[src/rtl/pipe_ctrl_pkg.sv]
// Shared constants and types for the pipeline sequencer.
// Latency: n/a (package only).
// Backpressure: n/a (package only).
package pipe_ctrl_pkg;

    // Address/data word helpers shared across the core
    localparam int AddrBus_W = 32;
    typedef logic [AddrBus_W-1:0] addr_t;
    localparam addr_t ZeroWord = 32'h0000_0000;

    // Stall vector layout: bit k freezes pipeline register feeding stage k
    localparam int STALL_W   = 5;
    localparam int STALL_IF  = 0;
    localparam int STALL_ID  = 1;
    localparam int STALL_EX  = 2;
    localparam int STALL_MEM = 3;
    localparam int STALL_WB  = 4;

    // A stall at stage k also freezes every stage upstream of k
    localparam logic [STALL_W-1:0] STALL_NONE     = 5'b00000;
    localparam logic [STALL_W-1:0] STALL_THRU_IF  = 5'b00001;
    localparam logic [STALL_W-1:0] STALL_THRU_ID  = 5'b00011;
    localparam logic [STALL_W-1:0] STALL_THRU_EX  = 5'b00111;
    localparam logic [STALL_W-1:0] STALL_THRU_MEM = 5'b01111;
    localparam logic [STALL_W-1:0] STALL_ALL      = 5'b11111;

    // Default exception handler address (bootstrap exception vector)
    localparam addr_t EXC_VECTOR_DEF = 32'hBFC0_0380;

    // Sequencer states
    typedef enum logic [1:0] {
        ST_RUN   = 2'd0,
        ST_DRAIN = 2'd1,
        ST_FLUSH = 2'd2
    } pc_state_t;

endpackage

[src/rtl/pipe_ctrl_prio.sv]
// Stall-request priority encoder: deepest requesting stage wins.
// Latency: purely combinational, 0 cycles.
// Backpressure: none; output is the stall mask only.
module pipe_ctrl_prio
    import pipe_ctrl_pkg::*;
(
    input  logic               i_if_req,
    input  logic               i_id_req,
    input  logic               i_ex_req,
    input  logic               i_mem_req,
    output logic [STALL_W-1:0] o_stall
);

    // Deepest stage takes precedence since it freezes everything behind it;
    // the wb bit is never set here, only the drain path freezes writeback.
    always_comb begin
        o_stall = STALL_NONE;
        if (i_mem_req) begin
            o_stall = STALL_THRU_MEM;
        end else if (i_ex_req) begin
            o_stall = STALL_THRU_EX;
        end else if (i_id_req) begin
            o_stall = STALL_THRU_ID;
        end else if (i_if_req) begin
            o_stall = STALL_THRU_IF;
        end
    end

endmodule

[src/rtl/pipe_ctrl.sv]
// Pipeline sequencer: stall merge, exception flush/redirect, dbus drain with watchdog abort.
// Latency: stall 0 cycles; flush 0 cycles if dbus idle, else busy cycles + 1 (<= DRAIN_TIMEOUT+1).
// Backpressure: freezes all five stages while draining; flush overrides every stall request.
// Optional: define PIPE_CTRL_PERF_EN to add saturating perf_stall_cnt / perf_flush_cnt outputs.
module pipe_ctrl
    import pipe_ctrl_pkg::*;
#(
    parameter addr_t EXC_VECTOR    = EXC_VECTOR_DEF,
    parameter int    DRAIN_TIMEOUT = 64,
    parameter int    CNT_W         = 8
) (
    input  logic               clk,
    input  logic               rst,
    input  logic               if_stallreq,
    input  logic               id_stallreq,
    input  logic               ex_stallreq,
    input  logic               mem_stallreq,
    input  logic               mem_excp,
    input  logic               mem_eret,
    input  logic [31:0]        cp0_epc,
    input  logic               dbus_busy,
    output logic [STALL_W-1:0] stall,
    output logic               flush,
    output logic [31:0]        new_pc,
    output logic               dbus_abort
`ifdef PIPE_CTRL_PERF_EN
    ,
    output logic [31:0]        perf_stall_cnt,
    output logic [31:0]        perf_flush_cnt
`endif
);

    localparam logic [CNT_W-1:0] WD_LAST = CNT_W'(DRAIN_TIMEOUT - 1);
    localparam logic [CNT_W-1:0] WD_ONE  = CNT_W'(1);

    pc_state_t          r_state;
    logic [CNT_W-1:0]   r_wdog;
    addr_t              r_target;

    logic [STALL_W-1:0] w_req_stall;
    addr_t              w_sel_target;
    logic               w_timeout;

    pipe_ctrl_prio u_prio (
        .i_if_req  (if_stallreq),
        .i_id_req  (id_stallreq),
        .i_ex_req  (ex_stallreq),
        .i_mem_req (mem_stallreq),
        .o_stall   (w_req_stall)
    );

    // ERET returns to EPC; every other exception goes to the handler vector
    assign w_sel_target = mem_eret ? cp0_epc : EXC_VECTOR;

    // Watchdog expires on its last DRAIN cycle only if the bus is still busy
    assign w_timeout = (r_state == ST_DRAIN) && dbus_busy && (r_wdog == WD_LAST);

    // Mealy outputs: exception in RUN with idle bus flushes in the same cycle
    always_comb begin
        stall      = STALL_NONE;
        flush      = 1'b0;
        new_pc     = ZeroWord;
        dbus_abort = 1'b0;
        if (!rst) begin
            case (r_state)
                ST_RUN: begin
                    if (mem_excp) begin
                        if (dbus_busy) begin
                            stall = STALL_ALL;
                        end else begin
                            flush  = 1'b1;
                            new_pc = w_sel_target;
                        end
                    end else begin
                        stall = w_req_stall;
                    end
                end
                ST_DRAIN: begin
                    stall      = STALL_ALL;
                    dbus_abort = w_timeout;
                end
                ST_FLUSH: begin
                    flush  = 1'b1;
                    new_pc = r_target;
                end
                default: begin
                    stall = STALL_NONE;
                end
            endcase
        end
    end

    // Sequencer state, drain watchdog and latched redirect target
    always_ff @(posedge clk) begin
        if (rst) begin
            r_state  <= ST_RUN;
            r_wdog   <= '0;
            r_target <= ZeroWord;
        end else begin
            case (r_state)
                ST_RUN: begin
                    if (mem_excp && dbus_busy) begin
                        r_target <= w_sel_target;
                        r_wdog   <= '0;
                        r_state  <= ST_DRAIN;
                    end
                end
                ST_DRAIN: begin
                    r_wdog <= r_wdog + WD_ONE;
                    if (!dbus_busy || w_timeout) begin
                        r_state <= ST_FLUSH;
                    end
                end
                ST_FLUSH: begin
                    r_state <= ST_RUN;
                end
                default: begin
                    r_state <= ST_RUN;
                end
            endcase
        end
    end

`ifdef PIPE_CTRL_PERF_EN
    logic [31:0] r_perf_stall;
    logic [31:0] r_perf_flush;

    // Saturating counts of cycles with any stall and cycles with flush
    always_ff @(posedge clk) begin
        if (rst) begin
            r_perf_stall <= '0;
            r_perf_flush <= '0;
        end else begin
            if ((stall != STALL_NONE) && (r_perf_stall != 32'hFFFF_FFFF)) begin
                r_perf_stall <= r_perf_stall + 32'd1;
            end
            if (flush && (r_perf_flush != 32'hFFFF_FFFF)) begin
                r_perf_flush <= r_perf_flush + 32'd1;
            end
        end
    end

    assign perf_stall_cnt = r_perf_stall;
    assign perf_flush_cnt = r_perf_flush;
`endif

endmodule
[config.mk]
export PLATFORM = asap7
export DESIGN_NAME = pipe_ctrl
export DESIGN_NICKNAME = d
export VERILOG_FILES = /design/src/rtl/pipe_ctrl_pkg.sv /design/src/rtl/pipe_ctrl_prio.sv /design/src/rtl/pipe_ctrl.sv
export SDC_FILE = /design/constraint.sdc
export NUM_CORES = 1
export LEC_CHECK = 0
export ABC_AREA = 0
export ABC_CLOCK_PERIOD_IN_PS = 217
export BUFFER_PORTS_ARGS = -buffer_cell BUFx3_ASAP7_75t_R
export CORE_MARGIN = 0.5
export CORE_UTILIZATION = 30
export CORNER = BC
export CTS_BUF_LIST = BUFx4_ASAP7_75t_R
export CTS_CLUSTER_SIZE = 10
export DETAILED_ROUTE_END_ITERATION = 10
export GPL_TIMING_DRIVEN = 0
export RECOVER_POWER = 50
export SLEW_MARGIN = 10
export SYNTH_ARGS = -nofsm -noshare
export SYNTH_HDL_FRONTEND = slang
export SYNTH_SLANG_ARGS = --single-unit
[constraint.sdc]
# times in ps, capacitances in fF
create_clock -name clk -period 217 [get_ports clk]
set_clock_uncertainty 5 [all_clocks]
set_input_delay 10.85 -clock clk [delete_from_list [all_inputs] [get_ports clk]]
set_output_delay 10.85 -clock clk [all_outputs]
set_load 2 [all_outputs]
[Word level (Yosys, flattened, before mapping)]
Index checks and enable logic that the tools add are counted.
Word-level totals
  register bits after elaboration: 42
  word-level logic and storage cells: 43
Operators by class
  add/subtract/negate cells: 1
  equality and inequality tests: 5
  muxes and demuxes: 24
  reduce and logical (&&, ||, !) cells: 10
Operators with widths (count)
  32-bit 2-to-1 mux: 4
  32-bit one-hot mux with 2 select lines: 1
  5-bit 2-to-1 mux: 6
  8-bit one-hot mux with 2 select lines: 1
  5-bit one-hot mux with 2 select lines: 1
  8-bit by 1-bit adder with 8-bit output, second input constant: 1
  8-bit by 6-bit equality test with 1-bit output, second input constant: 1
  8-bit 2-to-1 mux: 1
  1-bit 2-to-1 mux: 6
  2-bit AND reduction: 3
  2-bit 2-to-1 mux: 2
  2-bit one-hot mux with 2 select lines: 1
  1-bit logical AND: 3
  2-bit by 1-bit equality test with 1-bit output, second input constant: 1
  2-bit equality test, second input constant: 1
  2-bit zero test: 1
  2-bit by 1-bit inequality test with 1-bit output, second input constant: 1
  2-bit inequality test, second input constant: 1
  1-bit one-hot mux with 2 select lines: 1
  2-bit nonzero test: 1
  1-bit zero test: 1
  1-bit logical OR: 1

[Logic depth before layout (Yosys ltp)]
Gate-level depths: netlist (run 1).
  word-level depth: 7
  depth in mapped cells: 7
  gate-level depth less buffers: 4

[By module]
Synthesis (run 1) repeated with hierarchy kept, for this count alone.
Second synthesis, totals
  cell total of the unflattened synthesis: 335
  area total of the unflattened synthesis: 43.011 µm²
By module, submodules not included
  pipe_ctrl: times used 1, cells each 329, area each 42.486 µm²
  pipe_ctrl_prio: times used 1, cells each 6, area each 0.525 µm²

[Least setup slack after synthesis (run 1)]
No wires, ideal clock.
  path kind: reg2reg
  start: register r_wdog[1]
  end: register r_wdog[7]
  setup time: 15.2 ps
  arrival time: 160.9 ps
  data required time: 196.8 ps
  path slack: 36.0 ps
  cell stages (with the launch flop): 5
  buffers on the path: 0
  period minus slack after synthesis: 181.0 ps
  cells stage by stage: DFFHQNx1 > OR5x1 > OR4x2 > OR4x1 > OAI21x1
On the way
  longest elaborated chain between the ends: 2
RTL lines
  from (decl): RTL line pipe_ctrl.sv:37  | logic [CNT_W-1:0] r_wdog;
  from (signal assigned): RTL line pipe_ctrl.sv:109  | r_wdog <= r_wdog + WD_ONE;
  8-bit by 1-bit adder with 8-bit output: RTL line pipe_ctrl.sv:109
  8-bit one-hot mux with 2 select lines: RTL line pipe_ctrl.sv:100  | case (r_state)
Every way passes these cells.
A chain may end at the register's enable or synchronous reset.

[Worst setup path in the final report (run 1)]
  start: register r_state[0]
  end: output port new_pc[5]
On the way
  longest elaborated chain between the ends: 3
  elaborated cells between the ends (all ways): 4
  classes of those cells: 1 x eq/ne; 2 x mux; 1 x reduce/logical
RTL lines
  from (decl): RTL line pipe_ctrl.sv:36  | pc_state_t r_state;
  from (signal assigned): RTL line pipe_ctrl.sv:96  | r_state <= ST_RUN;
  from (signal assigned): RTL line pipe_ctrl.sv:105  | r_state <= ST_DRAIN;
  from (signal assigned): RTL line pipe_ctrl.sv:111  | r_state <= ST_FLUSH;
  2-bit equality test / 2-bit zero test (equally long branches): RTL line pipe_ctrl.sv:65  | case (r_state)
  32-bit one-hot mux with 2 select lines *: RTL line pipe_ctrl.sv:65
  32-bit 2-to-1 mux *: RTL line pipe_ctrl.sv:64  | if (!rst) begin
  to (decl): RTL line pipe_ctrl.sv:24  | output logic [31:0] new_pc,
Mark *: on every way between the ends. The rest lies on a longest branch, timed or not.

==> impl_metrics.yaml, run 1 <==
outcome:
  status: "finished with violations"
  violations: "setup timing"
route:
  vias: 3449
  drt_pass1_iterations: 3
  drt-total-wl_um: 928
  wl_per_cell_um: 1.69
  drt_iter0_drc: 47
  drc_errors: 0
  ant_nets: 0
  post_drt_via_cell_ratio: 6.29
logic_synthesis:
  avgSynthCellArea_um2: 0.118
  syn_nets: 376
  ys_async_sr_fraction: 0
  synth_area_um2: 39.6
  synth.distinct_cells: 25
  synth_common_cells: "43 x INVx1, 43 x NAND2x1, 42 x DFFHQNx1, 26 x BUFx2"
  seq_area_frac_synth: 0.309
  ys_ff_latch: 42
  synth_fa_ha_area_frac: 0
  synth-compound-area-share: 0.311
  synth_warnings: 1
  synth_simple_gate_area_frac: 0.265
  synth_cells: 335
  synth_area_leader_cell: "DFFHQNx1"
  ys.flop_type: "DFFHQNx1"
  synthXorXnorAreaFrac: 0
  synth_top_area_frac: 0.309
  synth_comb_area_leader: "compound AO/OA/AOI/OAI gates"
  synth_top_cells_by_area: "DFFHQNx1 31%, NAND2x1 9.5%, OAI22x1 7.4%"
die:
  die_area_um2: 156
  core_um2: 130
  die_x_um: 12.5
  die_y_um: 12.5
  ios: 80
  start_util: 0.305
  rows: 42
critical_path:
  critPathArrivalTime_ps: 208
  cp-startpoint: "r_state[0]"
  crit_type: "reg2out"
  setup.worst_path.start_class: "flip-flop"
  cp-end-kind: "output port"
  r2r_slack_ps: 32
  timing.rr.start: "r_wdog[3]"
  r2r_cells: 4
  crit_required_ps: 201
  r2r_end: "r_wdog[7]"
  crit_end: "new_pc[5]"
  cp_max_fo: 10
cts:
  cts_tree: "done"
  clk_pin_slew_ps: 20
  h-tree-depth: 2
  clk_latency_ps: 43
  root_buffer: "BUFx4"
  clock-sinks: 42
  cts_buffer_depth: 2
  cts-buffers-inserted: 5
final_layout:
  drive_gt1_frac: 0.483
  syn_to_final_growth_pct: 35.5
  diodes: 0
  utilization: 0.413
  fin_nets: 504
power:
  p_leak_nw: 34.4
  p_total_uw: 687
  power_density_mw_per_mm2: 12800
  ir_worst_vdd_uv: 3080
flow_run:
  drv_cap: 0
global_route:
  grt_start_max_net_pins: 14
  grt_pass1_vias: 3270
  gr-usage-all-layers: 0.0734
  grt-ovfl-total: 0
  grt_pass1_wl_um: 1470
timing:
  finalMaxSlewViolations: 0
  fin_crit_sh: 1.03
  min_period_ps: 224
  finalSetupViolations: 33
  rsz0062_at_grt: "true"
  worst_pin_slew_ps: 55.0
  clock.fmax_mhz: 4460
  relSlewSlack: 0.828
  hold_viol: 0
  worst_slack_ps: -7.22
worst_hold_path:
  holdPathStages: 4
  hold_class: "in2reg"
  worstHoldStart: "dbus_busy"
placement:
  dp_hpwl_um: 667
  place_congestion: 0.520
  port_buffers: 77
per-stage QoR:
step / cells / cell area [um^2] / worst slack (ps) / TNS [ps] / hold slack [ps]
final: 548 / 53.7 / -7.22 / -179 / 1.86
after global routing: 548 / 53.7 / -13.5 / -380 / 3.35
after CTS: 544 / 53.2 / -6.00 / -159 / 2.32
after detailed placement: 496 / 48.8 / 28.4 / 0 / 22.4
after global placement: 496 / 48.8 / 28.1 / 0 / 22.8
after floorplan: 335 / 39.6 / 36.0 / 0 / 7.07
how the worst min path moves through the flow:
stage / to / slack [ps]
after floorplan: r_state[1] / 7
after global placement: r_state[1] / 23
after detailed placement: r_state[1] / 22
after CTS: r_state[1] / 2
after global routing: r_target[23] / 3
final: r_state[1] / 2
sequential cells by signal, indices dropped and copies added (netlist names):
register / count
r_wdog: 8
r_target: 32
r_state: 2
worst max-delay path, stage by stage (launching register included):
cell and delay [ps]:
DFFHQNx1 38, BUFx3 18, NAND2x2 7, OR3x1 23
BUFx6f 17, BUFx12f 17, OAI22x1 11, AND2x2 17
BUFx3 13
layout by cell type, fill, tap and decap left out, drive strengths merged:
cell    count
NAND3       1
DFFHQN     42
INV        47
OA211      23
OR4         4
AND2       23
AOI211     13
BUF       159
AOI21      16
AND3       15
OR2         3
OAI22      20
OA21        6
OAI21       5
AND5        1
NOR2        3
OR5         1
AO21       16
OR3        20
AND4        3
NAND2      43
cell families (layout without fill, tap and decap cells):
family | Yosys count | count (layout)
AO/OA/AOI/OAI | 99 | 99
AND/OR/NAND/NOR | 117 | 117
flip-flops | 42 | 42
buffers and inverters | 77 | 206
area by class of cell:
cell class | count | area, um^2
inverters | 44 | 1.97
multi-input cells | 216 | 22.9
plain buffers | 32 | 3.09
repair buffers | 122 | 10.3
well taps | 84 | 2.45
clock inverters | 3 | 0.204
fillers | 693 | 76.2
clock buffers | 5 | 0.510
flip-flops and latches | 42 | 12.3
per-layer routing:
metal	up-vias	GRT usage	wire length, um
M2	1826	0.171	389
M4	46	0.0199	68
M5	0	0.0130	25
M7	-	0	0
M6	0	0	0
M3	183	0.151	444
M1	1394	-	-
timing repair:
item | 4_1_cts | 5_1_grt
setup buffers | 4 | 5
hold buffers | 36 | 0
endpoints found under the setup margin | 33 | 37
resized for setup | 13 | 5
hold endpoints to repair | 35 | 0
pin swaps | 4 | 1
power by group:
part           internal, mW  leakage (nW)  switching (mW)
Combinational        0.0998          27.0          0.0955
Sequential            0.313          6.93          0.0124
Clock                0.0615         0.511           0.105
(Power assumes the default switching activity.)
==> inputs of run 2 (changes only) <==
- GPL_TIMING_DRIVEN: 0 -> default
==> run 2 against run 1 <==
Compared with the run above:
- largest cell class unchanged
- first-iteration DRC count grew 8.5%
- final area shrank 5.0%
- clock power is essentially flat
- sequential share of layout area grew 1.2 points
- critical path depth shrank 2
- critical endpoint is now new_pc[29]
- largest power group unchanged
- die area is the same
- critical path type unchanged
- flip-flop and latch count is the same
- highest routed layer unchanged
- clock-buffer cell count grew 1
- combinational power shrank 10%
- sequential power is essentially flat
- the run now ends clean
- register-to-register slack lost 7 ps
==> impl_metrics.yaml, run 2 (synthesized netlist as in run 1, its figures left out) <==
outcome:
  status: "finished, final reports clean"
final_layout:
  drive_gt1_frac: 0.448
  multi_input_area_um2: 22.9
  final_cells: 519
  fin_nets: 475
  fill_cells: 657
  regArea_um2: 12.3
  top_register: "r_target"
  utilization: 0.393
  syn_to_final_growth_pct: 28.8
  final_common_cell: "BUFx3"
  largestRegisters: "r_target: 32 flops, r_wdog: 8 flops, r_state: 2 flops"
  largest_reg_flops: 32
  diodes: 0
  mostFrequentLayoutCells: "89 x BUFx3, 43 x INVx1, 42 x NAND2x1"
route:
  drt_iter0_drc: 51
  vias: 3193
  wl_per_cell_um: 1.54
  drc_errors: 0
  post_drt_via_cell_ratio: 6.15
  drt_pass1_iterations: 3
  ant_nets: 0
  drt-total-wl_um: 801
placement:
  place_congestion: 0.523
  dp_hpwl_um: 557
  port_buffers: 79
  place_inst: 477
critical_path:
  crit_required_ps: 201
  critical_path.cell_chain: "NAND2x1 > OR3x1 > BUFx6f > AO21x1 > AOI21x1 > BUFx3"
  cp_slowest_cell: "DFFHQNx2"
  r2r_cells: 4
  r2r_slack_ps: 25
  setup.worst_path.start_class: "flip-flop"
  crit_type: "reg2out"
  cp-end-kind: "output port"
  worst-path-buf-inv: 2
  path_delay_family: "flip-flops"
  cp_max_fo: 15
  critPathArrivalTime_ps: 200
  timing.rr.start: "r_state[1]"
  r2r_end: "r_target[3]"
  critPathMaxStageDelay_ps: 48
timing:
  fin_crit_sh: 0.994
  min_period_ps: 216
  finalSetupTns_ps: 0
  holdWs_ps: 0.791
  finalSetupViolations: 0
  worst_pin_slew_ps: 107
  rsz0062_at_grt: "true"
  hold_viol: 0
  clock.fmax_mhz: 4630
  relSlewSlack: 0.667
  finalMaxSlewViolations: 0
die:
  rows: 42
  core_um2: 130
  die_area_um2: 156
  die_y_um: 12.5
  start_util: 0.305
  die_x_um: 12.5
  ios: 80
flow_run:
  drv_cap: 0
cts:
  cts_tree: "done"
  cts_buffer_depth: 2
  clock-sinks: 42
  cts-buffers-inserted: 5
  clk_pin_slew_ps: 19
  clk_latency_ps: 43
  h-tree-depth: 2
  root_buffer: "BUFx4"
power:
  p_clk_frac: 0.250
  ir_worst_vdd_uv: 3300
  p_leak_nw: 32.1
  p_total_uw: 668
  seqPwrFrac: 0.488
  combinationalPowerShare: 0.262
  switching_share: 0.297
  p_int_uw: 469
  p_sw_uw: 199
  power_density_mw_per_mm2: 13100
global_route:
  grt_start_max_net_pins: 45
  grt-ovfl-total: 0
  grt_pass1_wl_um: 1320
  grt_pass1_vias: 3157
  gr-usage-all-layers: 0.0640
worst_hold_path:
  worstHoldStart: "cp0_epc[17]"
  holdPathEnd: "r_target[17]"
  hold_class: "in2reg"
  holdPathStages: 4
[run 2: cell types whose count changed in the layout (fill, tap and decap cells not counted), sizes merged]
| cell | change |
|---|---|
| BUF | -28 |
| INV | -1 |
[run 2: worst max-delay path by stage]
| stage | start | end | cells past startpoint | slack (ps) |
|---|---|---|---|---|
| finish | r_state[1] | new_pc[29] | 6 | 1 |
| global route | r_state[1] | new_pc[29] | 6 | -6 |
| CTS | r_state[1] | new_pc[5] | 6 | 0.3 |
| detailed placement | r_state[0] | new_pc[5] | 6 | 27 |
| global placement | r_state[0] | new_pc[20] | 6 | 29 |
| floorplan | r_wdog[1] | r_wdog[7] | 4 | 36 |
[run 2: tightest hold or removal path, stage by stage]
cell	delay [ps]
BUFx3	10
NAND2x1	10
NAND2x1	7
OA211x2	23
[run 2: power by group through the flow]
stage,clock network [mW],registers (mW),logic [mW]
finish,0.167,0.326,0.175
global route,0.179,0.326,0.184
CTS,0.171,0.326,0.176
detailed placement,0,0.337,0.159
global placement,0,0.337,0.159
floorplan,0,0.335,0.118
[run 2: repair_timing]
action	4_1_cts	5_1_grt
endpoints found under the setup margin	33	32
setup buffers	3	0
pin swaps	1	15
gates resized for setup	9	1
endpoints found under the hold margin	30	1
hold buffers	30	1
[run 2: metal layers]
layer	track usage	up-vias	part of all wire	wire length, um
M1	-	1336	-	-
M2	0.148	1649	0.42	336
M3	0.129	164	0.48	381
M4	0.0181	44	0.071	57
M5	0.0154	0	0.031	25
M6	0	0	0	0
M7	0	-	0	0
[run 2: cell type report]
class | instances | area share
inverter | 44 | 0.0383
clock inverter | 2 | 0.00229
multi-input combinational | 216 | 0.449
clock buffer | 6 | 0.0120
tap | 84 | 0.0480
timing repair buffer | 125 | 0.210
sequential | 42 | 0.241
[run 2: through the flow]
| step | setup WS, ps | cell area (um^2) |
|---|---|---|
| 5_1_grt | -5.99 | 51.0 |
| 3_5_place_dp | 27.2 | 47.6 |
| 6_report | 1.21 | 51.0 |
| 3_3_place_gp | 29.4 | 47.6 |
| 4_1_cts | 0.265 | 51.0 |
| 2_1_floorplan | 36.0 | 39.6 |
==> inputs of run 3 (changes only) <==
- SETUP_SLACK_MARGIN: default -> 2.0
==> run 3 against run 2 <==
Compared with the run above:
- the run now ends with hold timing, setup timing unresolved
- clock power hardly changed
- critical path depth did not move
- global-route usage about the same
- via count increased by 0.94%
- register-to-register slack got worse by 4 ps
- core utilization rose by 0.21 points
- highest routed layer unchanged
==> impl_metrics.yaml, run 3 (synthesized netlist as in run 1, its figures left out) <==
global_route:
  grt-ovfl-total: 0
  grt_pass1_wl_um: 1310
  gr-usage-all-layers: 0.0637
  grt_start_max_net_pins: 45
  grt_pass1_vias: 3137
route:
  vias: 3223
  wl_m2_um: 340
  wl_m3_um: 385
  drt_pass1_iterations: 2
  wl_m4_um: 59
  drc_errors: 0
  drt_iter0_drc: 56
  drt-total-wl_um: 810
  post_drt_via_cell_ratio: 6.19
  wl_per_cell_um: 1.55
  ant_nets: 0
cts:
  clock-sinks: 42
  cts_buffer_depth: 2
  root_buffer: "BUFx4"
  h-tree-depth: 2
  clk_latency_ps: 43
  cts-buffers-inserted: 5
  clk_pin_slew_ps: 19
  cts_tree: "done"
placement:
  dp_hpwl_um: 557
  port_buffers: 79
  place_congestion: 0.523
timing:
  relSlewSlack: 0.662
  fin_crit_sh: 1.00
  rsz0062_at_grt: "true"
  worst_slack_ps: -0.225
  worst_pin_slew_ps: 108
  finalSetupTns_ps: -0.234
  clock.fmax_mhz: 4600
  holdWs_ps: -0.674
  finalMaxSlewViolations: 0
  finalSetupViolations: 2
  min_period_ps: 217
  hold_viol: 2
power:
  ir_worst_vdd_uv: 3300
  p_leak_nw: 32.5
  p_total_uw: 670
  power_density_mw_per_mm2: 13100
final_layout:
  final_common_cell: "BUFx3"
  largest_reg_flops: 32
  largestRegisters: "r_target: 32 flops, r_wdog: 8 flops, r_state: 2 flops"
  drive_gt1_frac: 0.453
  mostFrequentLayoutCells: "89 x BUFx3, 43 x INVx1, 42 x NAND2x1"
  top_register: "r_target"
  fin_nets: 477
  diodes: 0
  syn_to_final_growth_pct: 29.5
die:
  rows: 42
  core_um2: 130
  die_area_um2: 156
  start_util: 0.305
  die_y_um: 12.5
  die_x_um: 12.5
  ios: 80
critical_path:
  critPathArrivalTime_ps: 201
  crit_path_frequent_cell: "BUFx3"
  cp_slowest_cell: "DFFHQNx2"
  crit_required_ps: 201
  path_delay_family: "buffers and inverters"
  cp_max_fo: 11
  setup.worst_path.start_class: "flip-flop"
  cp-end-kind: "output port"
  worst-path-buf-inv: 4
  critPathMaxStageDelay_ps: 44
  critical_path.cell_chain: "BUFx2 > INVx3 > BUFx3 > OR3x1 > AOI21x1 > BUFx3"
  crit_type: "reg2out"
worst_hold_path:
  hold_class: "in2reg"
flow_run:
  drv_cap: 0
outcome:
  status: "finished with violations"
  violations: "hold timing, setup timing"
[run 3: power by group]
part           leakage (nW)  internal (mW)  total (mW)  switching [mW]
clock network         0.522         0.0693       0.167          0.0978
registers              6.93          0.313       0.325          0.0124
logic                  25.0         0.0883       0.178          0.0892
total                  32.5          0.471       0.670           0.199
[run 3: final timing paths]
kind                     from     endpoint  slack [ps]  cells past startpoint
hold reg to reg   r_target[9]  r_target[9]          35                      1
setup / recovery   r_state[0]   new_pc[29]        -0.2                      6
hold / removal     cp0_epc[6]  r_target[6]        -0.7                      4
setup reg to reg   r_state[0]  r_target[3]          21                      4
[run 3: cell type report]
| cell class | instances | area, um^2 |
|---|---|---|
| clock buffer | 6 | 0.612 |
| timing repair buffer | 127 | 10.9 |
| fill | 663 | 78.5 |
| multi-input combinational | 216 | 22.9 |
| tap | 84 | 2.45 |
| inverter | 44 | 1.95 |
| clock inverter | 2 | 0.117 |
| sequential | 42 | 12.3 |
[run 3: tightest hold or removal path: stages]
cell     delay (ps)
BUFx3            10
NAND2x1          10
NAND2x1           6
OA211x2          23
[run 3: per-stage QoR]
step / instance area (um^2) / setup WS, ps / util / cells
after floorplan: 39.6 / 36.0 / - / 335
after global placement: 47.6 / 29.4 / 0.366 / 477
after detailed placement: 47.6 / 27.2 / 0.366 / 477
after CTS: 50.8 / 1.35 / 0.391 / 515
after global routing: 51.3 / -7.45 / 0.395 / 521
final: 51.3 / -0.225 / 0.395 / 521
[run 3: repair_timing]
| item | in CTS | in global routing |
|---|---|---|
| hold buffers | 27 | 3 |
| pin swaps | 9 | 8 |
| hold endpoints to repair | 27 | 3 |
| resized for setup | 9 | 7 |
| endpoints found under the setup margin | 33 | 35 |
| setup buffers | 3 | 1 |
| cloned | 0 | 2 |
[run 3: metal layers]
metal	global-route usage	share of wire	up-vias
M4	0.0184	0.073	44
M7	0	0	-
M6	0	0	0
M1	-	-	1340
M3	0.128	0.48	158
M5	0.0154	0.031	0
M2	0.147	0.42	1681
